<file path="src/rtl/des_key_schedule_if.sv">
// Key-in / subkey-out handshake bundle between the DES key scheduler and its neighbours.
interface des_key_schedule_if;
    logic        key_valid;
    logic        key_ready;
    logic [63:0] key;
    logic        mode;
    logic        abort;
    logic        subkey_valid;
    logic        subkey_ready;
    logic [47:0] subkey;
    logic [3:0]  round;
    logic        last;
    logic        key_err;

    modport master (
        output key_valid, key, mode, abort, subkey_ready,
        input  key_ready, subkey_valid, subkey, round, last, key_err
    );

    modport slave (
        input  key_valid, key, mode, abort, subkey_ready,
        output key_ready, subkey_valid, subkey, round, last, key_err
    );
endinterface

</file>
<file path="src/rtl/des_key_schedule.sv">
// Iterative DES round-key generator: PC-1 on key load, one PC-2 subkey per handshake.
// Decrypt order comes from right-rotating C/D, so no subkey storage is kept.
//
// state   | meaning
// --------+---------------------------------------------------------------
// ST_IDLE | waiting for a key, key_ready=1
// ST_GEN  | presenting subkey for round counter q, subkey_valid=1
module des_key_schedule #(
    parameter int PARITY_CHECK = 0
) (
    input  logic               clk,
    input  logic               rst_n,
    des_key_schedule_if.slave  bus
);

    typedef enum logic {ST_IDLE, ST_GEN} state_t;

    localparam int PC1_TBL [56] = '{
        57, 49, 41, 33, 25, 17,  9,  1, 58, 50, 42, 34, 26, 18,
        10,  2, 59, 51, 43, 35, 27, 19, 11,  3, 60, 52, 44, 36,
        63, 55, 47, 39, 31, 23, 15,  7, 62, 54, 46, 38, 30, 22,
        14,  6, 61, 53, 45, 37, 29, 21, 13,  5, 28, 20, 12,  4
    };

    localparam int PC2_TBL [48] = '{
        14, 17, 11, 24,  1,  5,  3, 28, 15,  6, 21, 10,
        23, 19, 12,  4, 26,  8, 16,  7, 27, 20, 13,  2,
        41, 52, 31, 37, 47, 55, 30, 40, 51, 45, 33, 48,
        44, 49, 39, 56, 34, 53, 46, 42, 50, 36, 29, 32
    };

    function automatic logic [55:0] pc1(input logic [63:0] k);
        logic [55:0] o;
        o = '0;
        for (int i = 0; i < 56; i++) o[55-i] = k[64-PC1_TBL[i]];
        return o;
    endfunction

    function automatic logic [47:0] pc2(input logic [55:0] cd);
        logic [47:0] o;
        o = '0;
        for (int i = 0; i < 48; i++) o[47-i] = cd[56-PC2_TBL[i]];
        return o;
    endfunction

    // Rounds 1, 2, 9 and 16 rotate by one; all others by two.
    function automatic logic shift_is_two(input logic [4:0] rnd);
        return !(rnd == 5'd1 || rnd == 5'd2 || rnd == 5'd9 || rnd == 5'd16);
    endfunction

    function automatic logic [27:0] rot28(input logic [27:0] x, input logic right, input logic two);
        logic [27:0] o;
        case ({right, two})
            2'b00:   o = {x[26:0], x[27]};
            2'b01:   o = {x[25:0], x[27:26]};
            2'b10:   o = {x[0], x[27:1]};
            default: o = {x[1:0], x[27:2]};
        endcase
        return o;
    endfunction

    state_t      r_state;
    state_t      w_state_nxt;
    logic [27:0] r_c;
    logic [27:0] r_d;
    logic [3:0]  r_q;
    logic        r_mode;
    logic        r_key_err;

    logic        w_key_ready;
    logic        w_subkey_valid;
    logic        w_key_hs;
    logic        w_sub_hs;
    logic        w_parity_ok;
    logic [55:0] w_pc1;
    logic [4:0]  w_rnd_enc;
    logic [4:0]  w_rnd_dec;
    logic        w_two;
    logic [7:0]  w_byte_odd;

    always_comb begin
        for (int i = 0; i < 8; i++) w_byte_odd[i] = ^bus.key[8*i +: 8];
    end

    assign w_parity_ok = (PARITY_CHECK == 0) || (&w_byte_odd);
    assign w_key_hs    = w_key_ready && bus.key_valid && !bus.abort;
    assign w_sub_hs    = w_subkey_valid && bus.subkey_ready && !bus.abort;
    assign w_pc1       = pc1(bus.key);
    assign w_rnd_enc   = {1'b0, r_q} + 5'd2;
    assign w_rnd_dec   = 5'd16 - {1'b0, r_q};
    assign w_two       = r_mode ? shift_is_two(w_rnd_dec) : shift_is_two(w_rnd_enc);

    always_ff @(posedge clk or negedge rst_n) begin
        if (!rst_n) r_state <= ST_IDLE;
        else        r_state <= w_state_nxt;
    end

    always_comb begin
        w_state_nxt    = r_state;
        w_key_ready    = 1'b0;
        w_subkey_valid = 1'b0;
        case (r_state)
            ST_IDLE: begin
                w_key_ready = 1'b1;
                if (bus.key_valid && !bus.abort && w_parity_ok) w_state_nxt = ST_GEN;
            end
            ST_GEN: begin
                w_subkey_valid = 1'b1;
                if (bus.abort)                                 w_state_nxt = ST_IDLE;
                else if (bus.subkey_ready && r_q == 4'd15)     w_state_nxt = ST_IDLE;
            end
            default: w_state_nxt = ST_IDLE;
        endcase
    end

    always_ff @(posedge clk or negedge rst_n) begin
        if (!rst_n) begin
            r_c       <= '0;
            r_d       <= '0;
            r_q       <= '0;
            r_mode    <= 1'b0;
            r_key_err <= 1'b0;
        end else begin
            r_key_err <= w_key_hs && !w_parity_ok;
            if (bus.abort) begin
                r_q <= '0;
            end else if (w_key_hs && w_parity_ok) begin
                r_mode <= bus.mode;
                r_q    <= '0;
                // Decrypt starts at C16/D16, which equals C0/D0 after 28 total rotations.
                if (bus.mode) begin
                    r_c <= w_pc1[55:28];
                    r_d <= w_pc1[27:0];
                end else begin
                    r_c <= rot28(w_pc1[55:28], 1'b0, 1'b0);
                    r_d <= rot28(w_pc1[27:0],  1'b0, 1'b0);
                end
            end else if (w_sub_hs) begin
                if (r_q == 4'd15) begin
                    r_q <= '0;
                end else begin
                    r_q <= r_q + 4'd1;
                    r_c <= rot28(r_c, r_mode, w_two);
                    r_d <= rot28(r_d, r_mode, w_two);
                end
            end
        end
    end

    assign bus.key_ready    = w_key_ready;
    assign bus.subkey_valid = w_subkey_valid;
    assign bus.subkey       = (r_state == ST_GEN) ? pc2({r_c, r_d}) : 48'd0;
    assign bus.round        = (r_state == ST_GEN) ? (r_mode ? 4'd15 - r_q : r_q) : 4'd0;
    assign bus.last         = (r_state == ST_GEN) && (r_q == 4'd15);
    assign bus.key_err      = r_key_err;

endmodule

</file>
<file path="src/flat_wrapper.sv">
// flat-port wrapper written by rule: the top's interface ports become plain ports
module des_key_schedule_flat 
#(
    parameter int PARITY_CHECK = 0
)
  (clk, rst_n, bus_key_valid, bus_key, bus_mode, bus_abort, bus_subkey_ready, bus_key_ready, bus_subkey_valid, bus_subkey, bus_round, bus_last, bus_key_err);
  des_key_schedule_if bus_i ();
  input  logic clk;
  input  logic rst_n;
  input wire logic [$bits(bus_i.key_valid)-1:0] bus_key_valid;
  input wire logic [$bits(bus_i.key)-1:0] bus_key;
  input wire logic [$bits(bus_i.mode)-1:0] bus_mode;
  input wire logic [$bits(bus_i.abort)-1:0] bus_abort;
  input wire logic [$bits(bus_i.subkey_ready)-1:0] bus_subkey_ready;
  output wire logic [$bits(bus_i.key_ready)-1:0] bus_key_ready;
  output wire logic [$bits(bus_i.subkey_valid)-1:0] bus_subkey_valid;
  output wire logic [$bits(bus_i.subkey)-1:0] bus_subkey;
  output wire logic [$bits(bus_i.round)-1:0] bus_round;
  output wire logic [$bits(bus_i.last)-1:0] bus_last;
  output wire logic [$bits(bus_i.key_err)-1:0] bus_key_err;
  assign bus_i.key_valid = bus_key_valid;
  assign bus_i.key = bus_key;
  assign bus_i.mode = bus_mode;
  assign bus_i.abort = bus_abort;
  assign bus_i.subkey_ready = bus_subkey_ready;
  assign bus_key_ready = bus_i.key_ready;
  assign bus_subkey_valid = bus_i.subkey_valid;
  assign bus_subkey = bus_i.subkey;
  assign bus_round = bus_i.round;
  assign bus_last = bus_i.last;
  assign bus_key_err = bus_i.key_err;
  des_key_schedule #(.PARITY_CHECK(PARITY_CHECK)) u_core (.clk(clk), .rst_n(rst_n), .bus(bus_i));
endmodule
</file>
<file path="config.mk">
export PLATFORM = ihp-sg13g2
export DESIGN_NAME = des_key_schedule_flat
export DESIGN_NICKNAME = d
export VERILOG_FILES = /design/src/rtl/des_key_schedule_if.sv /design/src/rtl/des_key_schedule.sv /design/src/flat_wrapper.sv
export SDC_FILE = /design/constraint.sdc
export NUM_CORES = 1
export LEC_CHECK = 0
export BUFFER_PORTS_ARGS = -buffer_cell sg13g2_buf_2
export CORE_ASPECT_RATIO = 1.5
export CORE_UTILIZATION = 59
export CTS_CLUSTER_SIZE = 8
export DETAILED_ROUTE_END_ITERATION = 16
export GPL_ROUTABILITY_DRIVEN = 1
export GPL_TIMING_DRIVEN = 1
export PLACE_DENSITY = 0.84
export SLEW_MARGIN = 40
export SYNTH_ARGS = -nofsm -noshare
export SYNTH_HDL_FRONTEND = slang
export SYNTH_SLANG_ARGS = --single-unit
</file>
<file path="constraint.sdc">
create_clock -name clk -period 1.6 [get_ports clk]
set_clock_uncertainty 0.2 [all_clocks]
set_input_delay 0.08 -clock clk [delete_from_list [all_inputs] [get_ports clk]]
set_output_delay 0.08 -clock clk [all_outputs]
set_load 0.02 [all_outputs]
</file>
<file path="ihp-sg13g2_excerpts/config.mk">
# Excerpt of ihp-sg13g2/config.mk
# The design's config.mk overrides what is set with ?=.
export DONT_USE_CELLS += \
sg13g2_lgcp_1 \
sg13g2_sighold \
sg13g2_slgcp_1 \
sg13g2_dfrbp_2
export IO_PLACER_V ?= Metal2
export IO_PLACER_H ?= Metal3
export MIN_ROUTING_LAYER    ?= Metal2
export MAX_ROUTING_LAYER    ?= Metal5
</file>
<file path="ihp-sg13g2_excerpts/tech.lef">
# Excerpt of ihp-sg13g2/lef/sg13g2_tech.lef
LAYER Metal2
  TYPE ROUTING ;
  DIRECTION VERTICAL ;
  PITCH 0.48 ;
  WIDTH 0.20 ;
END Metal2
LAYER Metal3
  TYPE ROUTING ;
  DIRECTION HORIZONTAL ;
  PITCH 0.42 ;
  WIDTH 0.20 ;
END Metal3
LAYER Metal4
  TYPE ROUTING ;
  DIRECTION VERTICAL ;
  PITCH 0.48 ;
  WIDTH 0.20 ;
END Metal4
LAYER Metal5
  TYPE ROUTING ;
  DIRECTION HORIZONTAL ;
  PITCH 0.42 ;
  WIDTH 0.20 ;
END Metal5
# Excerpt of ihp-sg13g2/lef/sg13g2_stdcell.lef
SITE CoreSite
  CLASS CORE ;
  SIZE 0.48 BY 3.78 ;
END CoreSite
</file>
<file path="ihp-sg13g2_excerpts/setRC.tcl">
# Excerpt of ihp-sg13g2/setRC.tcl
# Resistance in kohm and capacitance in pF, per um of wire. Final timing uses extracted values instead.
set_layer_rc -layer Metal2 -resistance 2.53519E-03 -capacitance 1.69121E-04
set_layer_rc -layer Metal3 -resistance 1.54329E-03 -capacitance 1.82832E-04
set_layer_rc -layer Metal4 -resistance 6.31424E-04 -capacitance 1.66454E-04
set_layer_rc -layer Metal5 -resistance 6.84051E-04 -capacitance 8.57431E-05
set_wire_rc -signal -resistance 2.07259E-03 -capacitance 1.73072E-04
set_wire_rc -clock -resistance 2.48603E-03 -capacitance 1.44812E-04
</file>
<file path="ihp-sg13g2_excerpts/cells.lib">
/* An excerpt, not the whole library; the values are those that the flow read. It holds, for a
   selection of cell families, the type with the most total area after synthesis (run 1). Some cells
   of the worst setup path after layout (run 1) are included. Some of that path's arcs have their
   delay table, with only the index points near the path's slews and loads. Of an arc's conditions,
   only those that set its delay on the path are kept. Other cells, attributes and tables are
   omitted. */
/* ihp-sg13g2/lib/sg13g2_stdcell_typ_1p20V_25C.lib */
library (sg13g2_stdcell_typ_1p20V_25C) {
  delay_model : table_lookup;
  capacitive_load_unit (1,pf);
  leakage_power_unit : "1pW";
  time_unit : "1ns";
  voltage_unit : "1V";
  nom_temperature : 25;
  nom_voltage : 1.2;
  operating_conditions (sg13g2_stdcell_typ_1p20V_25C) {
    process : 1;
    temperature : 25;
    voltage : 1.2;
  }
  lu_table_template (TIMING_DELAY_7x7ds1) {
    variable_1 : input_net_transition;
    variable_2 : total_output_net_capacitance;
  }
  cell (sg13g2_a221oi_1) {
    area : 14.5152;
    cell_leakage_power : 157.856;
    pin (Y) {
      direction : "output";
      function : "!((A1*A2)+(B1*B2)+C1)";
      timing () {
        related_pin : "C1";
        timing_sense : negative_unate;
        timing_type : combinational;
        when : "(!A1 * !A2 * B1 * !B2)";
        cell_fall (TIMING_DELAY_7x7ds1) {
          index_1 ("0.0186, 0.0966");
          index_2 ("0.001, 0.0234");
          values ( \
            "0.0251661, 0.0766591", \
            "0.0502462, 0.123242" \
          );
        }
      }
    }
    pin (A1) {
      direction : "input";
      capacitance : 0.00296655;
    }
    pin (A2) {
      direction : "input";
      capacitance : 0.00300247;
    }
    pin (B1) {
      direction : "input";
      capacitance : 0.00292453;
    }
    pin (B2) {
      direction : "input";
      capacitance : 0.00302059;
    }
    pin (C1) {
      direction : "input";
      capacitance : 0.0028559;
    }
  }
  cell (sg13g2_buf_1) {
    area : 7.2576;
    pin (X) {
      direction : "output";
      function : "A";
      timing () {
        related_pin : "A";
        timing_sense : positive_unate;
        timing_type : combinational;
        cell_rise (TIMING_DELAY_7x7ds1) {
          index_1 ("0.0186, 0.0966, 0.174");
          index_2 ("0.001, 0.0234, 0.039");
          values ( \
            "0.0497009, 0.115315, 0.158891", \
            "0.0829743, 0.149228, 0.192875", \
            "0.103788, 0.170779, 0.214343" \
          );
        }
      }
    }
    pin (A) {
      direction : "input";
      capacitance : 0.00226339;
    }
  }
  cell (sg13g2_buf_2) {
    area : 9.072;
    pin (X) {
      direction : "output";
      function : "A";
      timing () {
        related_pin : "A";
        timing_sense : positive_unate;
        timing_type : combinational;
        cell_rise (TIMING_DELAY_7x7ds1) {
          index_1 ("0.0186, 0.0966, 0.174");
          index_2 ("0.001, 0.0468, 0.078, 0.1296");
          values ( \
            "0.0560683, 0.126202, 0.169967, 0.241918", \
            "0.0935084, 0.164723, 0.20844, 0.280341", \
            "0.117733, 0.190429, 0.234213, 0.306203" \
          );
        }
      }
    }
    pin (A) {
      direction : "input";
      capacitance : 0.00261926;
    }
  }
  cell (sg13g2_dfrbpq_1) {
    area : 48.9888;
    cell_leakage_power : 510.516;
    pin (Q) {
      direction : "output";
      function : "IQ";
    }
    pin (CLK) {
      direction : "input";
      capacitance : 0.00276968;
    }
    pin (D) {
      direction : "input";
      capacitance : 0.00141962;
    }
    pin (RESET_B) {
      direction : "input";
      capacitance : 0.00508666;
    }
    ff (IQ,IQN) {
      clear : "RESET_B'";
      clocked_on : "CLK";
      next_state : "D";
    }
  }
  cell (sg13g2_dlygate4sd3_1) {
    area : 16.3296;
    pin (X) {
      direction : "output";
      function : "A";
      timing () {
        related_pin : "A";
        timing_sense : positive_unate;
        timing_type : combinational;
        cell_rise (TIMING_DELAY_7x7ds1) {
          index_1 ("0.0186, 0.0966");
          index_2 ("0.001, 0.0234");
          values ( \
            "0.345051, 0.422955", \
            "0.385669, 0.463611" \
          );
        }
        cell_fall (TIMING_DELAY_7x7ds1) {
          index_1 ("0.0966, 0.174");
          index_2 ("0.001, 0.0234");
          values ( \
            "0.402075, 0.480173", \
            "0.438218, 0.516379" \
          );
        }
      }
    }
    pin (A) {
      direction : "input";
      capacitance : 0.00150175;
    }
  }
  cell (sg13g2_mux2_1) {
    area : 18.144;
    cell_leakage_power : 246.339;
    pin (X) {
      direction : "output";
      function : "(!S*A0)+(S*A1)";
    }
    pin (A0) {
      direction : "input";
      capacitance : 0.00278055;
    }
    pin (A1) {
      direction : "input";
      capacitance : 0.00288461;
    }
    pin (S) {
      direction : "input";
      capacitance : 0.00505031;
    }
  }
  cell (sg13g2_nand4_1) {
    area : 10.8864;
    cell_leakage_power : 91.5718;
    pin (Y) {
      direction : "output";
      function : "!(A*B*C*D)";
      timing () {
        related_pin : "A";
        timing_sense : negative_unate;
        timing_type : combinational;
        cell_fall (TIMING_DELAY_7x7ds1) {
          index_1 ("0.0966, 0.174, 0.3294");
          index_2 ("0.001, 0.0234");
          values ( \
            "0.0832838, 0.269501", \
            "0.101703, 0.302745", \
            "0.128065, 0.362824" \
          );
        }
      }
    }
    pin (A) {
      direction : "input";
      capacitance : 0.00287103;
    }
    pin (B) {
      direction : "input";
      capacitance : 0.00301034;
    }
    pin (C) {
      direction : "input";
      capacitance : 0.00302907;
    }
    pin (D) {
      direction : "input";
      capacitance : 0.00299934;
    }
  }
  cell (sg13g2_o21ai_1) {
    area : 9.072;
    cell_leakage_power : 126.64;
    pin (Y) {
      direction : "output";
      function : "!((A1+A2)*B1)";
      timing () {
        related_pin : "B1";
        timing_sense : negative_unate;
        timing_type : combinational;
        when : "(!A1 * A2)";
        cell_rise (TIMING_DELAY_7x7ds1) {
          index_1 ("0.0186, 0.0966, 0.174");
          index_2 ("0.001, 0.0234");
          values ( \
            "0.0262113, 0.103863", \
            "0.049992, 0.147256", \
            "0.0625123, 0.18345" \
          );
        }
      }
    }
    pin (A1) {
      direction : "input";
      capacitance : 0.00337155;
    }
    pin (A2) {
      direction : "input";
      capacitance : 0.0033406;
    }
    pin (B1) {
      direction : "input";
      capacitance : 0.00320963;
    }
  }
}
</file>
## Yosys cells after proc, flatten, opt, wreduce, memory -nomap -nowiden

Cells that the tools add are included.

- Eq/ne operators: 12
- Add/subtract/negate cells: 4
- Multiplexer cells: 24
- Bitwise logic cells: 2
- Reduce and logical (&&, ||, !) cells: 21

Operators by type and width:

| operator | number |
|---|---|
| two-way mux 28 bit | 8 |
| one-hot mux 28 bit (3 select lines) | 2 |
| two-way mux 48 bit | 1 |
| two-way mux 4 bit | 6 |
| equality test 5 x 1 -> 1 bit, second input constant | 2 |
| equality test 5 x 2 -> 1 bit, second input constant | 2 |
| equality test 5 x 4 -> 1 bit, second input constant | 2 |
| equality test 5 bit, second input constant | 2 |
| logical AND 1 bit | 7 |
| logical OR 1 bit | 6 |
| two-way mux 1 bit | 6 |
| adder 4 x 2 -> 5 bit, second input constant | 1 |
| subtractor 5 x 4 -> 5 bit, first input constant | 1 |
| adder 4 x 1 -> 4 bit, second input constant | 1 |
| equality test 4 bit, second input constant | 1 |
| subtractor 4 bit, first input constant | 1 |
| zero test 1 bit | 3 |
| AND reduction 3 bit | 1 |
| nonzero test 3 bit | 1 |
| equality test 2 x 1 -> 1 bit, second input constant | 1 |
| equality test 2 bit, second input constant | 1 |
| zero test 2 bit | 1 |
| inequality test 2 x 1 -> 1 bit, second input constant | 1 |
| inverter 1 bit | 2 |
| 3 further kinds | 3 |

- Register bits after elaboration: 62

## Logic depth before layout (Yosys ltp)

Gate-level depths: netlist (run 1).

- Depth in word-level cells: 12
- Depth in mapped cells: 9
- Gate-level depth less buffers: 4

## Worst setup path after synthesis (run 1)

No wires, ideal clock.

- Kind: register to register
- From: register u_core.r_q[1]
- To: register u_core.r_c[1]
- Setup time: 0.138 ns
- Clock period less this slack: 1.380 ns
- Arrival time: 1.041 ns
- Required time: 1.262 ns
- Stages on the path, launching flop included: 9
- Setup slack: 0.220 ns
- Buffers on the path: 4
- Path through: dfrbpq_1 buf_8 nor4_2 a21o_1 buf_4 buf_16 buf_16 mux2_1 a221oi_1

- Longest elaborated chain between the ends: 12

Ends and longest elaborated chain:

| element | RTL line | RTL |
|---|---|---|
| start: declaration | des_key_schedule.sv:66 | `logic [3:0] r_q;` |
| start signal: assignment | des_key_schedule.sv:142 | `r_q <= r_q + 4'd1;` |
| subtractor 5 x 4 -> 5 bit or adder 4 x 2 -> 5 bit (tied branches) | des_key_schedule.sv:90, des_key_schedule.sv:89 |  |
| equality test 5 x 1 -> 1 bit or equality test 5 x 2 -> 1 bit (tied branches) | des_key_schedule.sv:48 | `return !(rnd == 5'd1 \|\| rnd == 5'd2 \|\| rnd == 5'd9 \|\| rnd == 5'd16);` |
| logical OR 1 bit (3 in series) | des_key_schedule.sv:48 |  |
| zero test 1 bit | des_key_schedule.sv:48 |  |
| two-way mux 1 bit | des_key_schedule.sv:91 | `assign w_two = r_mode ? shift_is_two(w_rnd_dec) : shift_is_two(w_rnd_enc);` |
| equality test 2 bit (tied with other cells) | des_key_schedule.sv:53 | `case ({right, two})` |
| one-hot mux 28 bit (3 select lines) | des_key_schedule.sv:53 |  |
| two-way mux 28 bit | des_key_schedule.sv:139 | `if (r_q == 4'd15) begin` |
| two-way mux 28 bit | des_key_schedule.sv:138 | `end else if (w_sub_hs) begin` |
| two-way mux 28 bit | des_key_schedule.sv:127 | `end else if (w_key_hs && w_parity_ok) begin` |
| end signal: assignment | des_key_schedule.sv:132 | `r_c <= w_pc1[55:28];` |
| end signal: assignment | des_key_schedule.sv:135 | `r_c <= rot28(w_pc1[55:28], 1'b0, 1'b0);` |
| end signal: assignment | des_key_schedule.sv:143 | `r_c <= rot28(r_c, r_mode, w_two);` |
| end: declaration | des_key_schedule.sv:64 | `logic [27:0] r_c;` |

Several ways; a longest one is shown, not always the timed one. The select of a mux whose other input is x is not followed.
A chain may end at the register's enable or synchronous reset.

## Final worst setup path (run 1)

- From: input port bus_key_valid
- To: register u_core.r_c[2]

- Longest elaborated chain between the ends: 4

Ends and longest elaborated chain:

| element | RTL line | RTL |
|---|---|---|
| start: declaration | flat_wrapper.sv:10 | `input wire logic [$bits(bus_i.key_valid)-1:0] bus_key_valid;` |
| logical AND 1 bit * (2 in series) | des_key_schedule.sv:86 | `assign w_key_hs = w_key_ready && bus.key_valid && !bus.abort;` |
| inequality test 2 x 1 -> 1 bit (no line) or nonzero test 2 bit (tied branches) | - |  |
| AND reduction 3 bit (no line) | - |  |

Every way passes the cells marked *; elsewhere a longest branch is shown, timed or not.

## Cells and area after synthesis (run 1), for the excerpt's cell types

Cells by type:

| cell type | number | area (um^2) |
|---|---|---|
| dfrbpq_1 | 62 | 3037.3 |
| mux2_1 | 113 | 2050.3 |
| a221oi_1 | 56 | 812.9 |
| nand4_1 | 56 | 609.6 |
| o21ai_1 | 56 | 508.0 |
| buf_1 | 36 | 261.3 |
| buf_2 | 24 | 217.7 |
| types not in the excerpt (22) | 338 | 3371.2 |
| total | 741 | 10868.3 |

## Worst setup path after layout (run 1), arc by arc

With extracted wires. A load is pins plus wire; the timer also models wire resistance, so a delay can differ from the table's value at that load.

- Kind: input to register
- Arrival at the input port: 0.0800 ns

Arc by arc:

| cell type | timing arc | edge in and out | wire delay to the input (ns) | input slew (ns) | output load (pF) | cell delay (ns) |
|---|---|---|---|---|---|---|
| dlygate4sd3_1 | A->X | rise->rise | 0.0001 | 0.0003 | 0.0091 | 0.3636 |
| buf_2 | A->X | rise->rise | 0.0001 | 0.0563 | 0.0515 | 0.1508 |
| buf_2 | A->X | rise->rise | 0.0007 | 0.1116 | 0.0398 | 0.1581 |
| buf_1 | A->X | rise->rise | 0.0011 | 0.0910 | 0.0247 | 0.1505 |
| nand4_1 | A->Y | rise->fall | 0.0001 | 0.1071 | 0.0051 | 0.1202 |
| dlygate4sd3_1 | A->X | fall->fall | 0.0001 | 0.1021 | 0.0064 | 0.4234 |
| o21ai_1 | B1->Y | fall->rise | 0.0001 | 0.0462 | 0.0038 | 0.0453 |
| a221oi_1 | C1->Y | rise->fall | 0.0000 | 0.0758 | 0.0041 | 0.0528 |

- Arrival time: 1.5470 ns
- Required time: 1.5649 ns
- Setup slack: 0.0178 ns

==> qor.tcl, run 1 <==
set qor(rows) 43
set qor(worst_slew_margin_rel) 0.904
set qor(commonest_cells_post_synth) {113 x mux2_1, 62 x dfrbpq_1, 59 x inv_1}
set qor(tap_cells) 0
set qor(cts_sinks) 62
set qor(detail_route.wirelength_mm) 28.2
set qor(setup_viol) 0
set qor(synth_top_area_frac) 0.279
set qor(netlist.top_cell.by_area) {dfrbpq_1}
set qor(power_frac_clock) 0.290
set qor(insertedDiodeCount) 0
set qor(synth_cell_types) 29
set qor(yosysWarnings) 1
set qor(yosys_most_used_dff) {dfrbpq_1}
set qor(timing.final.hold_violations) 0
set qor(grt_use_total) 0.130
set qor(drt_iter0_markers) 723
set qor(violations) {fanout limit}
set qor(final_max_slew_viol_count) 0
set qor(timing.critical_path.required_ns) 1.56
set qor(grt_first_pass_wirelength_mm) 43.4
set qor(setup_slack_ns) 0.0179
set qor(globalRouteOverflowTotal) 0
set qor(first_global_vias) 6252
set qor(place.port_buffers) 116
set qor(die_height_microns) 201
set qor(num_io_pins) 126
set qor(tritoncts.num_buffers) 17
set qor(first_pass_iters) 5
set qor(routed_via_density) 6.88
set qor(synth_seq_area_share) 0.279
set qor(min_path_type) {in2reg}
set qor(worst_skew_pair.late_latency_ns) 0.29
set qor(ant_nets) 0
set qor(power_w) 0.00713
set qor(drt-wirelength-per-cell_microns) 28.4
set qor(cp_cell_sequence) {dlygate4sd3_1, buf_2, buf_2, buf_1, nand4_1, dlygate4sd3_1, o21ai_1, a221oi_1}
set qor(crit_path_category) {in2reg}
set qor(power.density_cell_area_mw_per_mm2) 512
set qor(cts.clk_slew.worst_paths_ns) 0.03
set qor(critical_path.max_fanout) 8
set qor(status) {finished with violations}
set qor(fp.dieArea_sq_mm) 0.0293
set qor(routed-via-count) 6839
set qor(hold-worst-slack_ns) 0.113
set qor(crit_slowest_cell) {dlygate4sd3_1}
set qor(ctsHtreeMaxLevel) 4
set qor(mean_area_per_synthesized_cell_sq_um) 14.7
set qor(dp.final_hpwl_mm) 20.3
set qor(power_frac_seq) 0.382
set qor(synthCells) 741
set qor(synth_top_cells_by_area) {dfrbpq_1 28%, mux2_1 19%, a221oi_1 7.5%}
set qor(crit_path_end_kind) {flop}
set qor(layout-drive-gt1-share) 0.193
set qor(comb_power_share) 0.328
set qor(global_placement_routability_congestion) 0.552
set qor(ys_seq_elements) 62
set qor(vdd_drop_max_uv) 8370
set qor(worst_slew_pin_slew_ns) 0.240
set qor(synth_area_sq_mm) 0.0109
set qor(root_buffer) {buf_8}
set qor(synthesis.nets) 811
set qor(totalNegativeSetupSlack_ns) 0
set qor(cp_data_arrival_time_ns) 1.55
set qor(max_fanout_violation_count) 1
set qor(power.share.switching) 0.274
set qor(initial_antenna_violation_count) 0
set qor(area_growth_syn_to_layout_pct) 28.1
set qor(yosysMostFrequentCell) {mux2_1}
set qor(fin_nets) 1064
set qor(max_stage_delay_ns) 0.42
set qor(remaining_drc_errors) 0
set qor(max_freq_ghz) 0.632
set qor(pin_count_of_the_biggest_net_entering_global_routing) 17
set qor(cts_buffer_depth) 2
set qor(total_leakage_power_nw) 390
set qor(dp_worst_setup_slack_ns) -0.0378
set qor(die_x_microns) 146
set qor(critical_path.startpoint_type) {primary input}
set qor(cell_internal_pwr_w) 0.00517
set qor(fp.coreArea_sq_mm) 0.0179
set qor(finalWorstPathRequiredPeriod_ns) 1.58
set qor(start_util) 0.606
set qor(layout.core_utilization) 0.776
set qor(tritoncts) {built}
set qor(switching_power_w) 0.00195
set qor(final_cycle_utilization_of_the_critical_path) 0.989
set qor(drv.max_cap_violation_count) 0
-- timing repair --
action                                  4_1_cts  5_1_grt
hold endpoints to repair                     66        0
cloned                                        0        0
hold buffers                                 63        0
setup buffers                                 0        4
pin swaps                                     1        3
gates resized for setup                       4       23
endpoints found under the setup margin        9       76
-- metrics by stage --
| stage | area (sq um) | instances |
|---|---|---|
| detailed placement | 12000 | 908 |
| global placement | 12000 | 908 |
| global route | 13900 | 994 |
| CTS | 13800 | 990 |
| finish | 13900 | 994 |
| floorplan | 10900 | 741 |
-- cell families after synthesis --
group / synth area share
multiplexers: 0.189
AO/OA/AOI/OAI: 0.191
buffers and inverters: 0.135
XOR/XNOR: 0.0107
AND/OR/NAND/NOR: 0.194
flip-flops: 0.279
other: 0.000668
-- registers in the layout (all words and copies together) (netlist names) --
signal and cells:
u_core.r_c 28, u_core.r_d 28, u_core.r_q 4, u_core.r_mode 1, u_core.r_state 1
-- path summary, 6_finish.rpt --
| check | start | cells past startpoint | to | slack, ns |
|---|---|---|---|---|
| min in group asynchronous | rst_n | 2 | u_core.r_c[3] | 0.22 |
| max | bus_key_valid | 8 | u_core.r_c[2] | 0.02 |
| max reg2reg | u_core.r_q[0] | 6 | u_core.r_d[24] | 0.07 |
| max in group asynchronous | rst_n | 4 | u_core.r_d[9] | 0.52 |
| min | bus_mode | 6 | u_core.r_c[9] | 0.11 |
| min reg2reg | u_core.r_q[1] | 2 | u_core.r_q[1] | 0.16 |
-- layout by cell type (no fill, tap or decap), types with 2 or more instances in the layout --
cell type	Yosys	layout
nand4_1	56	56
nand2b_1	57	57
buf_16	5	16
dfrbpq_2	0	2
a221oi_1	56	56
nand2_1	56	56
inv_1	59	60
buf_1	36	93
buf_4	6	8
buf_2	24	143
buf_8	15	14
dfrbpq_1	62	60
nor2_2	1	2
and2_1	5	4
a21oi_1	2	2
o21ai_1	56	56
dlygate4sd3_1	0	63
mux2_1	113	113
a21o_1	57	56
xnor2_1	7	7
nor2_1	54	53
nor3_1	4	4
or2_1	2	2
-- worst max-delay path: cells and delay by family --
family          cells  cell delay, ns
simple gates        1            0.12
buf+inv             5            1.24
compound gates      2            0.10
-- layout make-up --
cell class / count / area (sq um)
tie: 1 / 7.26
clock buffer: 17 / 749
sequential: 62 / 3040
multi-input combinational: 533 / 6360
clock inverter: 2 / 10.9
inverter: 59 / 327
fill: 681 / 4020
timing repair buffer: 320 / 3420
-- power by group through the flow --
stage	Clock (W)	Combinational [W]	Sequential (W)
3_3_place_gp	0	0.00207	0.00271
4_1_cts	0.00209	0.00227	0.00272
2_1_floorplan	0	0.00158	0.00268
6_report	0.00207	0.00234	0.00272
5_1_grt	0.00216	0.00251	0.00275
3_5_place_dp	0	0.00215	0.00273
-- layer usage --
metal,wire [microns],vias up,global-route usage
Metal3,10900,444,0.167
Metal1,-,3200,-
Metal5,0,-,0
Metal4,2660,0,0.00676
Metal2,14700,3195,0.375
No activity file was read; power rests on OpenSTA's default activity.
==> run 2: changes to the inputs <==
--- a/config.mk
+++ b/config.mk
@@ -6,13 +6,14 @@
 export NUM_CORES = 1
 export LEC_CHECK = 0
 export BUFFER_PORTS_ARGS = -buffer_cell sg13g2_buf_2
-export CORE_ASPECT_RATIO = 1.5
+export CORE_ASPECT_RATIO = 0.6
 export CORE_UTILIZATION = 59
 export CTS_CLUSTER_SIZE = 8
 export DETAILED_ROUTE_END_ITERATION = 16
 export GPL_ROUTABILITY_DRIVEN = 1
 export GPL_TIMING_DRIVEN = 1
 export PLACE_DENSITY = 0.84
+export REMOVE_ABC_BUFFERS = 1
 export SLEW_MARGIN = 40
 export SYNTH_ARGS = -nofsm -noshare
 export SYNTH_HDL_FRONTEND = slang
==> qor.tcl, run 2 (synthesized netlist as in run 1, its figures left out) <==
set qor(max_fanout_violation_count) 1 ;# unchanged
set qor(area_growth_syn_to_layout_pct) 29.2
set qor(min_path_type) {in2reg}
set qor(mostFrequentLayoutCells) {143 x buf_2, 113 x mux2_1, 97 x buf_1, 68 x dlygate4sd3_1, 60 x inv_1}
set qor(power.density_cell_area_mw_per_mm2) 513 ;# +0.24%
set qor(power_frac_seq) 0.377 ;# -0.005
set qor(cts_sinks) 62 ;# unchanged
set qor(critical_path.startpoint_type) {flop}
set qor(setup_viol) 1 ;# +1
set qor(layout_top_registers) {u_core.r_c x28, u_core.r_d x28, u_core.r_q x4}
set qor(routed-via-count) 6907 ;# +0.99%
set qor(worst_slew_margin_rel) 0.895 ;# -0.00976
set qor(cts_buffer_depth) 2 ;# unchanged
set qor(power_frac_clock) 0.290 ;# about the same
set qor(insertedDiodeCount) 0 ;# unchanged
set qor(remaining_drc_errors) 0 ;# unchanged
set qor(critical_path.reg2reg.endpoint) {u_core.r_c[22]}
set qor(tap_cells) 0 ;# unchanged
set qor(final_cycle_utilization_of_the_critical_path) 1.00 ;# +0.0151
set qor(first_global_vias) 6829 ;# +9.2%
set qor(dr_wl_metal4_mm) 2.49 ;# -6.6%
set qor(fp.dieArea_sq_mm) 0.0295 ;# +0.39%
set qor(hold-worst-slack_ns) 0.107 ;# -0.00549 ns
set qor(regToRegSetupSlack_ns) -0.006 ;# -0.08 ns
set qor(pin_count_of_the_biggest_net_entering_global_routing) 17 ;# unchanged
set qor(violations) {fanout limit, setup timing}
set qor(timing.final.hold_violations) 0 ;# unchanged
set qor(num_io_pins) 126 ;# unchanged
set qor(grt_use_total) 0.131 ;# +0.00137
set qor(tritoncts.num_buffers) 17 ;# unchanged
set qor(r2r.worst_path.cells) 6 ;# unchanged
set qor(drt-wirelength-per-cell_microns) 29.3 ;# +3.4%
set qor(rows) 27 ;# -37%
set qor(die_height_microns) 140 ;# -30%
set qor(detail_route.wirelength_mm) 29.5 ;# +4.4%
set qor(worst_slew_pin_slew_ns) 0.264 ;# +0.0245 ns
set qor(place.port_buffers) 116 ;# unchanged
set qor(global_placement_routability_congestion) 0.516 ;# -6.6%
set qor(cp_data_arrival_time_ns) 1.54 ;# about the same
set qor(first_pass_iters) 5 ;# unchanged
set qor(start_util) 0.609 ;# +0.00382
set qor(final_max_slew_viol_count) 0 ;# unchanged
set qor(status) {finished with violations}
set qor(timing.critical_path.required_ns) 1.54 ;# -0.02 ns
set qor(routed_via_density) 6.88 ;# about the same
set qor(cell_internal_pwr_w) 0.00519 ;# +0.31%
set qor(worst_skew_pair.late_latency_ns) 0.30 ;# about the same
set qor(cts.clk_slew.worst_paths_ns) 0.03 ;# about the same
set qor(total_leakage_power_nw) 373 ;# -4.3%
set qor(crit_path_category) {reg2reg}
set qor(mostFrequentLayoutCell) {buf_2}
set qor(hp-start) {bus_mode}
set qor(power_w) 0.00720 ;# +1.1%
set qor(drv.max_cap_violation_count) 0 ;# unchanged
set qor(drt_iter0_markers) 721 ;# -0.28%
set qor(switching_power_w) 0.00201 ;# +3.1%
set qor(hold_end) {u_core.r_mode}
set qor(ctsHtreeMaxLevel) 4 ;# unchanged
set qor(max_freq_ghz) 0.623 ;# -1.5%
set qor(die_x_microns) 210 ;# +44%
set qor(min_delay_path_depth) 4 ;# -2
set qor(detail_route.wirelength.metal2_mm) 13.9 ;# -5.4%
set qor(crit_path_end_kind) {flop}
set qor(finalWorstPathRequiredPeriod_ns) 1.61 ;# +0.0242 ns
set qor(layout-drive-gt1-share) 0.192 ;# -0.000928
set qor(initial_antenna_violation_count) 0 ;# unchanged
set qor(crit-reg2reg-launch) {u_core.r_q[1]}
set qor(grt_first_pass_wirelength_mm) 45.4 ;# +4.6%
set qor(setup_slack_ns) -0.00637 ;# -0.0242 ns
set qor(fin_nets) 1074 ;# +0.94%
set qor(power.share.switching) 0.280 ;# +0.00546
set qor(comb_power_share) 0.334 ;# +0.006
set qor(ant_nets) 0 ;# unchanged
set qor(vdd_drop_max_uv) 6740 ;# -19%
set qor(root_buffer) {buf_8}
set qor(critical_path.max_fanout) 8 ;# unchanged
set qor(tritoncts) {built}
set qor(fp.coreArea_sq_mm) 0.0178 ;# -0.63%
set qor(globalRouteOverflowTotal) 0 ;# unchanged
set qor(dp.final_hpwl_mm) 20.9 ;# +3.1%
set qor(metal3WireLength_mm) 13.0 ;# +20%
## run 2: cell types whose count changed in the layout (fill, tap and decap cells not counted), sizes merged
cell and delta:
buf +4, dlygate4sd2 +1, dlygate4sd3 +5
## run 2: worst max path at each step
stage                               from        endpoint
final                      u_core.r_q[1]  u_core.r_c[22]
after global routing       u_core.r_q[1]  u_core.r_c[22]
after CTS                  u_core.r_q[1]  u_core.r_d[17]
after detailed placement   u_core.r_q[1]   u_core.r_c[0]
after global placement    u_core.r_state  u_core.r_d[18]
after floorplan           u_core.r_state   u_core.r_c[0]
## run 2: timing repair
action                                  4_1_cts  5_1_grt
pin swaps                                     0        3
setup buffers                                 0        4
endpoints found under the hold margin        65        0
hold buffers                                 70        0
resized for setup                             1       24
endpoints found under the setup margin        5       61
## run 2: critical path, cell delays in order, from the launching register on
cell and delay, ns:
dfrbpq_1 0.25, and2_1 0.16, a21oi_2 0.11, buf_2 0.16, buf_2 0.19, mux2_1 0.22
a221oi_1 0.16
## run 2: cell type report
cell class,instances,area [sq um]
multi-input combinational,533,6360
timing repair buffer,330,3540
tie,1,7.26
fill,685,3790
inverter,59,323
sequential,62,3040
clock buffer,17,749
clock inverter,2,10.9
## run 2: through the flow
stage | area, sq um | util | setup slack [ns] | TNS [ns] | instances
6_report | 14000 | 0.787 | -0.00637 | -0.00637 | 1004
5_1_grt | 14000 | 0.787 | -0.0462 | -0.150 | 1004
4_1_cts | 14000 | 0.783 | 0.00245 | 0 | 1001
3_5_place_dp | 12100 | 0.676 | 0.00908 | 0 | 912
3_3_place_gp | 12100 | 0.676 | 0.0970 | 0 | 912
2_1_floorplan | 9720 | - | -1.57 | -97.00 | 655
## run 2: per-layer routing
metal,GRT usage,vias to the layer above,part of all wire
Metal5,0,-,0.0024
Metal4,0.00556,12,0.084
Metal3,0.206,438,0.44
Metal2,0.328,3240,0.47
Metal1,-,3217,-
## run 2: power groups by stage
stage               combinational (W)  clock, W  sequential (W)
floorplan                     0.00147         0         0.00269
detailed placement            0.00219         0         0.00272
CTS                           0.00232   0.00210         0.00270
finish                        0.00240   0.00209         0.00272
global placement              0.00210         0         0.00270
global route                  0.00260   0.00217         0.00274
==> run 3: changes to the inputs <==
--- a/config.mk
+++ b/config.mk
@@ -5,6 +5,7 @@
 export SDC_FILE = /design/constraint.sdc
 export NUM_CORES = 1
 export LEC_CHECK = 0
+export ABC_AREA = 1
 export BUFFER_PORTS_ARGS = -buffer_cell sg13g2_buf_2
 export CORE_ASPECT_RATIO = 0.6
 export CORE_UTILIZATION = 59
@@ -12,8 +13,9 @@
 export DETAILED_ROUTE_END_ITERATION = 16
 export GPL_ROUTABILITY_DRIVEN = 1
 export GPL_TIMING_DRIVEN = 1
-export PLACE_DENSITY = 0.84
+export PLACE_DENSITY = 0.83
 export REMOVE_ABC_BUFFERS = 1
+export SKIP_LAST_GASP = 1
 export SLEW_MARGIN = 40
 export SYNTH_ARGS = -nofsm -noshare
 export SYNTH_HDL_FRONTEND = slang
==> qor.tcl, run 3 <==
set qor(critical_path.reg2reg.endpoint) {u_core.r_c[3]}
set qor(detail_route.wirelength_mm) 29.9 ;# +1.5%
set qor(synth_area_sq_mm) 0.0115 ;# +5.4%
set qor(layout-drive-gt1-share) 0.145 ;# -0.0469
set qor(root_buffer) {buf_8}
set qor(global_placement_routability_congestion) 0.518 ;# +0.43%
set qor(mean_area_per_synthesized_cell_sq_um) 10.1 ;# -31%
set qor(power_frac_clock) 0.262 ;# -0.028
set qor(ctsHtreeMaxLevel) 4 ;# unchanged
set qor(timing.final.hold_violations) 0 ;# unchanged
set qor(place.detailed.instances) 1308 ;# +43%
set qor(cts_buffer_depth) 2 ;# unchanged
set qor(worst_skew_pair.late_latency_ns) 0.30 ;# about the same
set qor(yosys_most_used_dff) {dfrbpq_1}
set qor(crit_path_category) {reg2reg}
set qor(critical_path.max_fanout) 6 ;# -2
set qor(area_growth_syn_to_layout_pct) 28.4
set qor(worst_slew_pin_slew_ns) 0.266 ;# +0.00196 ns
set qor(crit_path_end_kind) {flop}
set qor(synthCells) 1134 ;# +53%
set qor(commonest_cells_post_synth) {392 x nand2_1, 236 x nor2_1, 117 x a21oi_1}
set qor(cts_sinks) 62 ;# unchanged
set qor(rows) 28 ;# +3.7%
set qor(max_fanout_violation_count) 1 ;# unchanged
set qor(hp-start) {bus_mode}
set qor(cts.clk_slew.worst_paths_ns) 0.03 ;# about the same
set qor(worst_slew_margin_rel) 0.894 ;# about the same
set qor(power.density_cell_area_mw_per_mm2) 544 ;# +5.9%
set qor(synth_top_cells_by_area) {dfrbpq_1 27%, nand2_1 25%, nor2_1 15%}
set qor(synth-compound-area-share) 0.0974 ;# -0.0937
set qor(status) {finished with violations}
set qor(critical_path.startpoint_type) {flop}
set qor(switching_power_w) 0.00249 ;# +24%
set qor(vdd_drop_max_uv) 19700 ;# +190%
set qor(fp.dieArea_sq_mm) 0.0307 ;# +4.3%
set qor(power_frac_seq) 0.422 ;# +0.045
set qor(globalRouteOverflowTotal) 0 ;# unchanged
set qor(finalWorstPathRequiredPeriod_ns) 1.54 ;# -0.0708 ns
set qor(grt_first_pass_wirelength_mm) 47.3 ;# +4.2%
set qor(layout_top_registers) {u_core.r_c x28, u_core.r_d x28, u_core.r_q x4}
set qor(yosysWarnings) 1 ;# unchanged
set qor(power.share.switching) 0.312 ;# +0.0323
set qor(final_cycle_utilization_of_the_critical_path) 0.960 ;# -0.0443
set qor(largest_family_of_logic_cells_by_synthesized_area) {simple AND/OR/NAND/NOR gates}
set qor(routed_via_density) 5.64 ;# -18%
set qor(mostFrequentLayoutCells) {392 x nand2_1, 235 x nor2_1, 153 x buf_2, 117 x a21oi_1, 116 x inv_1}
set qor(first_global_vias) 7700 ;# +13%
set qor(drv.max_cap_violation_count) 0 ;# unchanged
set qor(tritoncts.num_buffers) 17 ;# unchanged
set qor(die_height_microns) 143 ;# +2.0%
set qor(synth_seq_area_share) 0.265 ;# -0.0143
set qor(synth_cell_types) 19 ;# -34%
set qor(remaining_drc_errors) 0 ;# unchanged
set qor(pin_count_of_the_biggest_net_entering_global_routing) 17 ;# unchanged
set qor(drt-wirelength-per-cell_microns) 21.4 ;# -27%
set qor(hold-worst-slack_ns) 0.0859 ;# -0.0214 ns
set qor(max_freq_ghz) 0.651 ;# +4.6%
set qor(total_leakage_power_nw) 378 ;# +1.3%
set qor(drt_iter0_markers) 616 ;# -15%
set qor(synthMuxAreaShare) 0 ;# -0.189
set qor(comb_power_share) 0.316 ;# -0.018
set qor(synthSimpleGateAreaFrac) 0.497 ;# +0.303
set qor(crit_path_start) {u_core.r_q[1]}
set qor(cp_data_arrival_time_ns) 1.51 ;# -0.03 ns
set qor(mostFrequentLayoutCell) {nand2_1}
set qor(final_cell_count_no_fill) 1397 ;# +39%
set qor(timing.critical_path.required_ns) 1.58 ;# +0.04 ns
set qor(initial_antenna_violation_count) 0 ;# unchanged
set qor(violations) {fanout limit}
set qor(insertedDiodeCount) 0 ;# unchanged
set qor(netlist.top_cell.by_area) {dfrbpq_1}
set qor(tap_cells) 0 ;# unchanged
set qor(ant_nets) 0 ;# unchanged
set qor(fin_nets) 1467 ;# +37%
set qor(min_delay_path_depth) 6 ;# +2
set qor(grt_use_total) 0.130 ;# -0.000505
set qor(final_max_slew_viol_count) 0 ;# unchanged
set qor(fp.coreArea_sq_mm) 0.0190 ;# +6.6%
set qor(setup_viol) 0 ;# -1
set qor(crit-reg2reg-launch) {u_core.r_q[1]}
set qor(min_path_type) {in2reg}
set qor(r2r.worst_path.cells) 14 ;# +8
set qor(grt_setup_unrepaired) {yes}
set qor(synth_top_area_frac) 0.265 ;# -0.0143
set qor(num_io_pins) 126 ;# unchanged
set qor(tritoncts) {built}
set qor(die_x_microns) 215 ;# +2.2%
set qor(dp.final_hpwl_mm) 21.4 ;# +2.5%
set qor(cell_internal_pwr_w) 0.00550 ;# +6.1%
set qor(start_util) 0.603 ;# -0.00654
set qor(fillers) 888 ;# +30%
set qor(first_pass_iters) 5 ;# unchanged
set qor(regToRegSetupSlack_ns) 0.06 ;# +0.07 ns
set qor(synth-xor-area-share) 0.00127 ;# -0.00942
set qor(place.port_buffers) 116 ;# unchanged
set qor(hold_end) {u_core.r_d[24]}
set qor(routed-via-count) 7886 ;# +14%
set qor(ys_seq_elements) 62 ;# unchanged
set qor(yosysMostFrequentCell) {nand2_1}
[run 3: worst max-delay path, cell delays in order, from the launching register on]
cell and delay (ns):
dfrbpq_2 0.20, nor2_1 0.07, nand2_1 0.06, nand2_1 0.05, nand2_2 0.10, nand2_2 0.13, nand2_2 0.07, buf_8 0.10
buf_8 0.08, buf_1 0.09, nor2_1 0.07, nor2_1 0.04, nand2_1 0.04, nand2_1 0.07, nand2_1 0.05
[run 3: cell type report]
class / count / area (sq um) / share of cell area
clock inverter: 2 / 10.9 / 0.000740
inverter: 117 / 650 / 0.0441
multi-input combinational: 876 / 6830 / 0.464
sequential: 62 / 3040 / 0.207
timing repair buffer: 322 / 3420 / 0.233
tie: 1 / 7.26 / 0.000493
clock buffer: 17 / 749 / 0.0509
[run 3: worst max-delay path by stage]
stage                          end  slack [ns]  cells after the start
floorplan            u_core.r_c[0]       -3.17                      7
global placement     u_core.r_c[9]        0.03                     12
global route        u_core.r_d[26]       -0.01                     13
detailed placement  u_core.r_c[10]       -0.03                     13
CTS                 u_core.r_c[12]        0.02                     10
finish               u_core.r_c[3]        0.06                     14
[run 3: metrics by stage]
step	utilization	total power, W	area [sq um]	setup TNS [ns]	setup WS, ns
2_1_floorplan	-	0.00483	10500	-188.46	-3.17
3_3_place_gp	0.671	0.00558	12800	0	0.0277
3_5_place_dp	0.671	0.00566	12800	-0.125	-0.0346
4_1_cts	0.767	0.00788	14600	0	0.0156
5_1_grt	0.774	0.00843	14700	-0.0314	-0.0110
6_report	0.774	0.00800	14700	0	0.0645
[run 3: kinds of logic after synthesis]
logic type / Yosys count
compound gates: 123
xor+xnor: 1
buf+inv: 195
flops: 62
other cells: 1
simple gates: 752
[run 3: layer usage]
metal	vias to the layer above	routed length [microns]	track usage
Metal1	4007	-	-
Metal2	3498	14600	0.318
Metal3	372	13300	0.209
Metal4	9	1950	0.00768
Metal5	-	47	0
[run 3: power by group through the flow]
stage | clock (W) | sequential, W | combinational (W)
6_report | 0.00210 | 0.00338 | 0.00252
3_5_place_dp | 0 | 0.00337 | 0.00229
3_3_place_gp | 0 | 0.00336 | 0.00221
4_1_cts | 0.00210 | 0.00336 | 0.00241
5_1_grt | 0.00218 | 0.00344 | 0.00281
2_1_floorplan | 0 | 0.00319 | 0.00164
[run 3: repair_timing]
| item | CTS | global route |
|---|---|---|
| endpoints found under the setup margin | 51 | 81 |
| hold buffers | 64 | 0 |
| setup buffers | 1 | 5 |
| resized for setup | 4 | 25 |
| pin swaps | 1 | 1 |
| endpoints found under the hold margin | 81 | 0 |
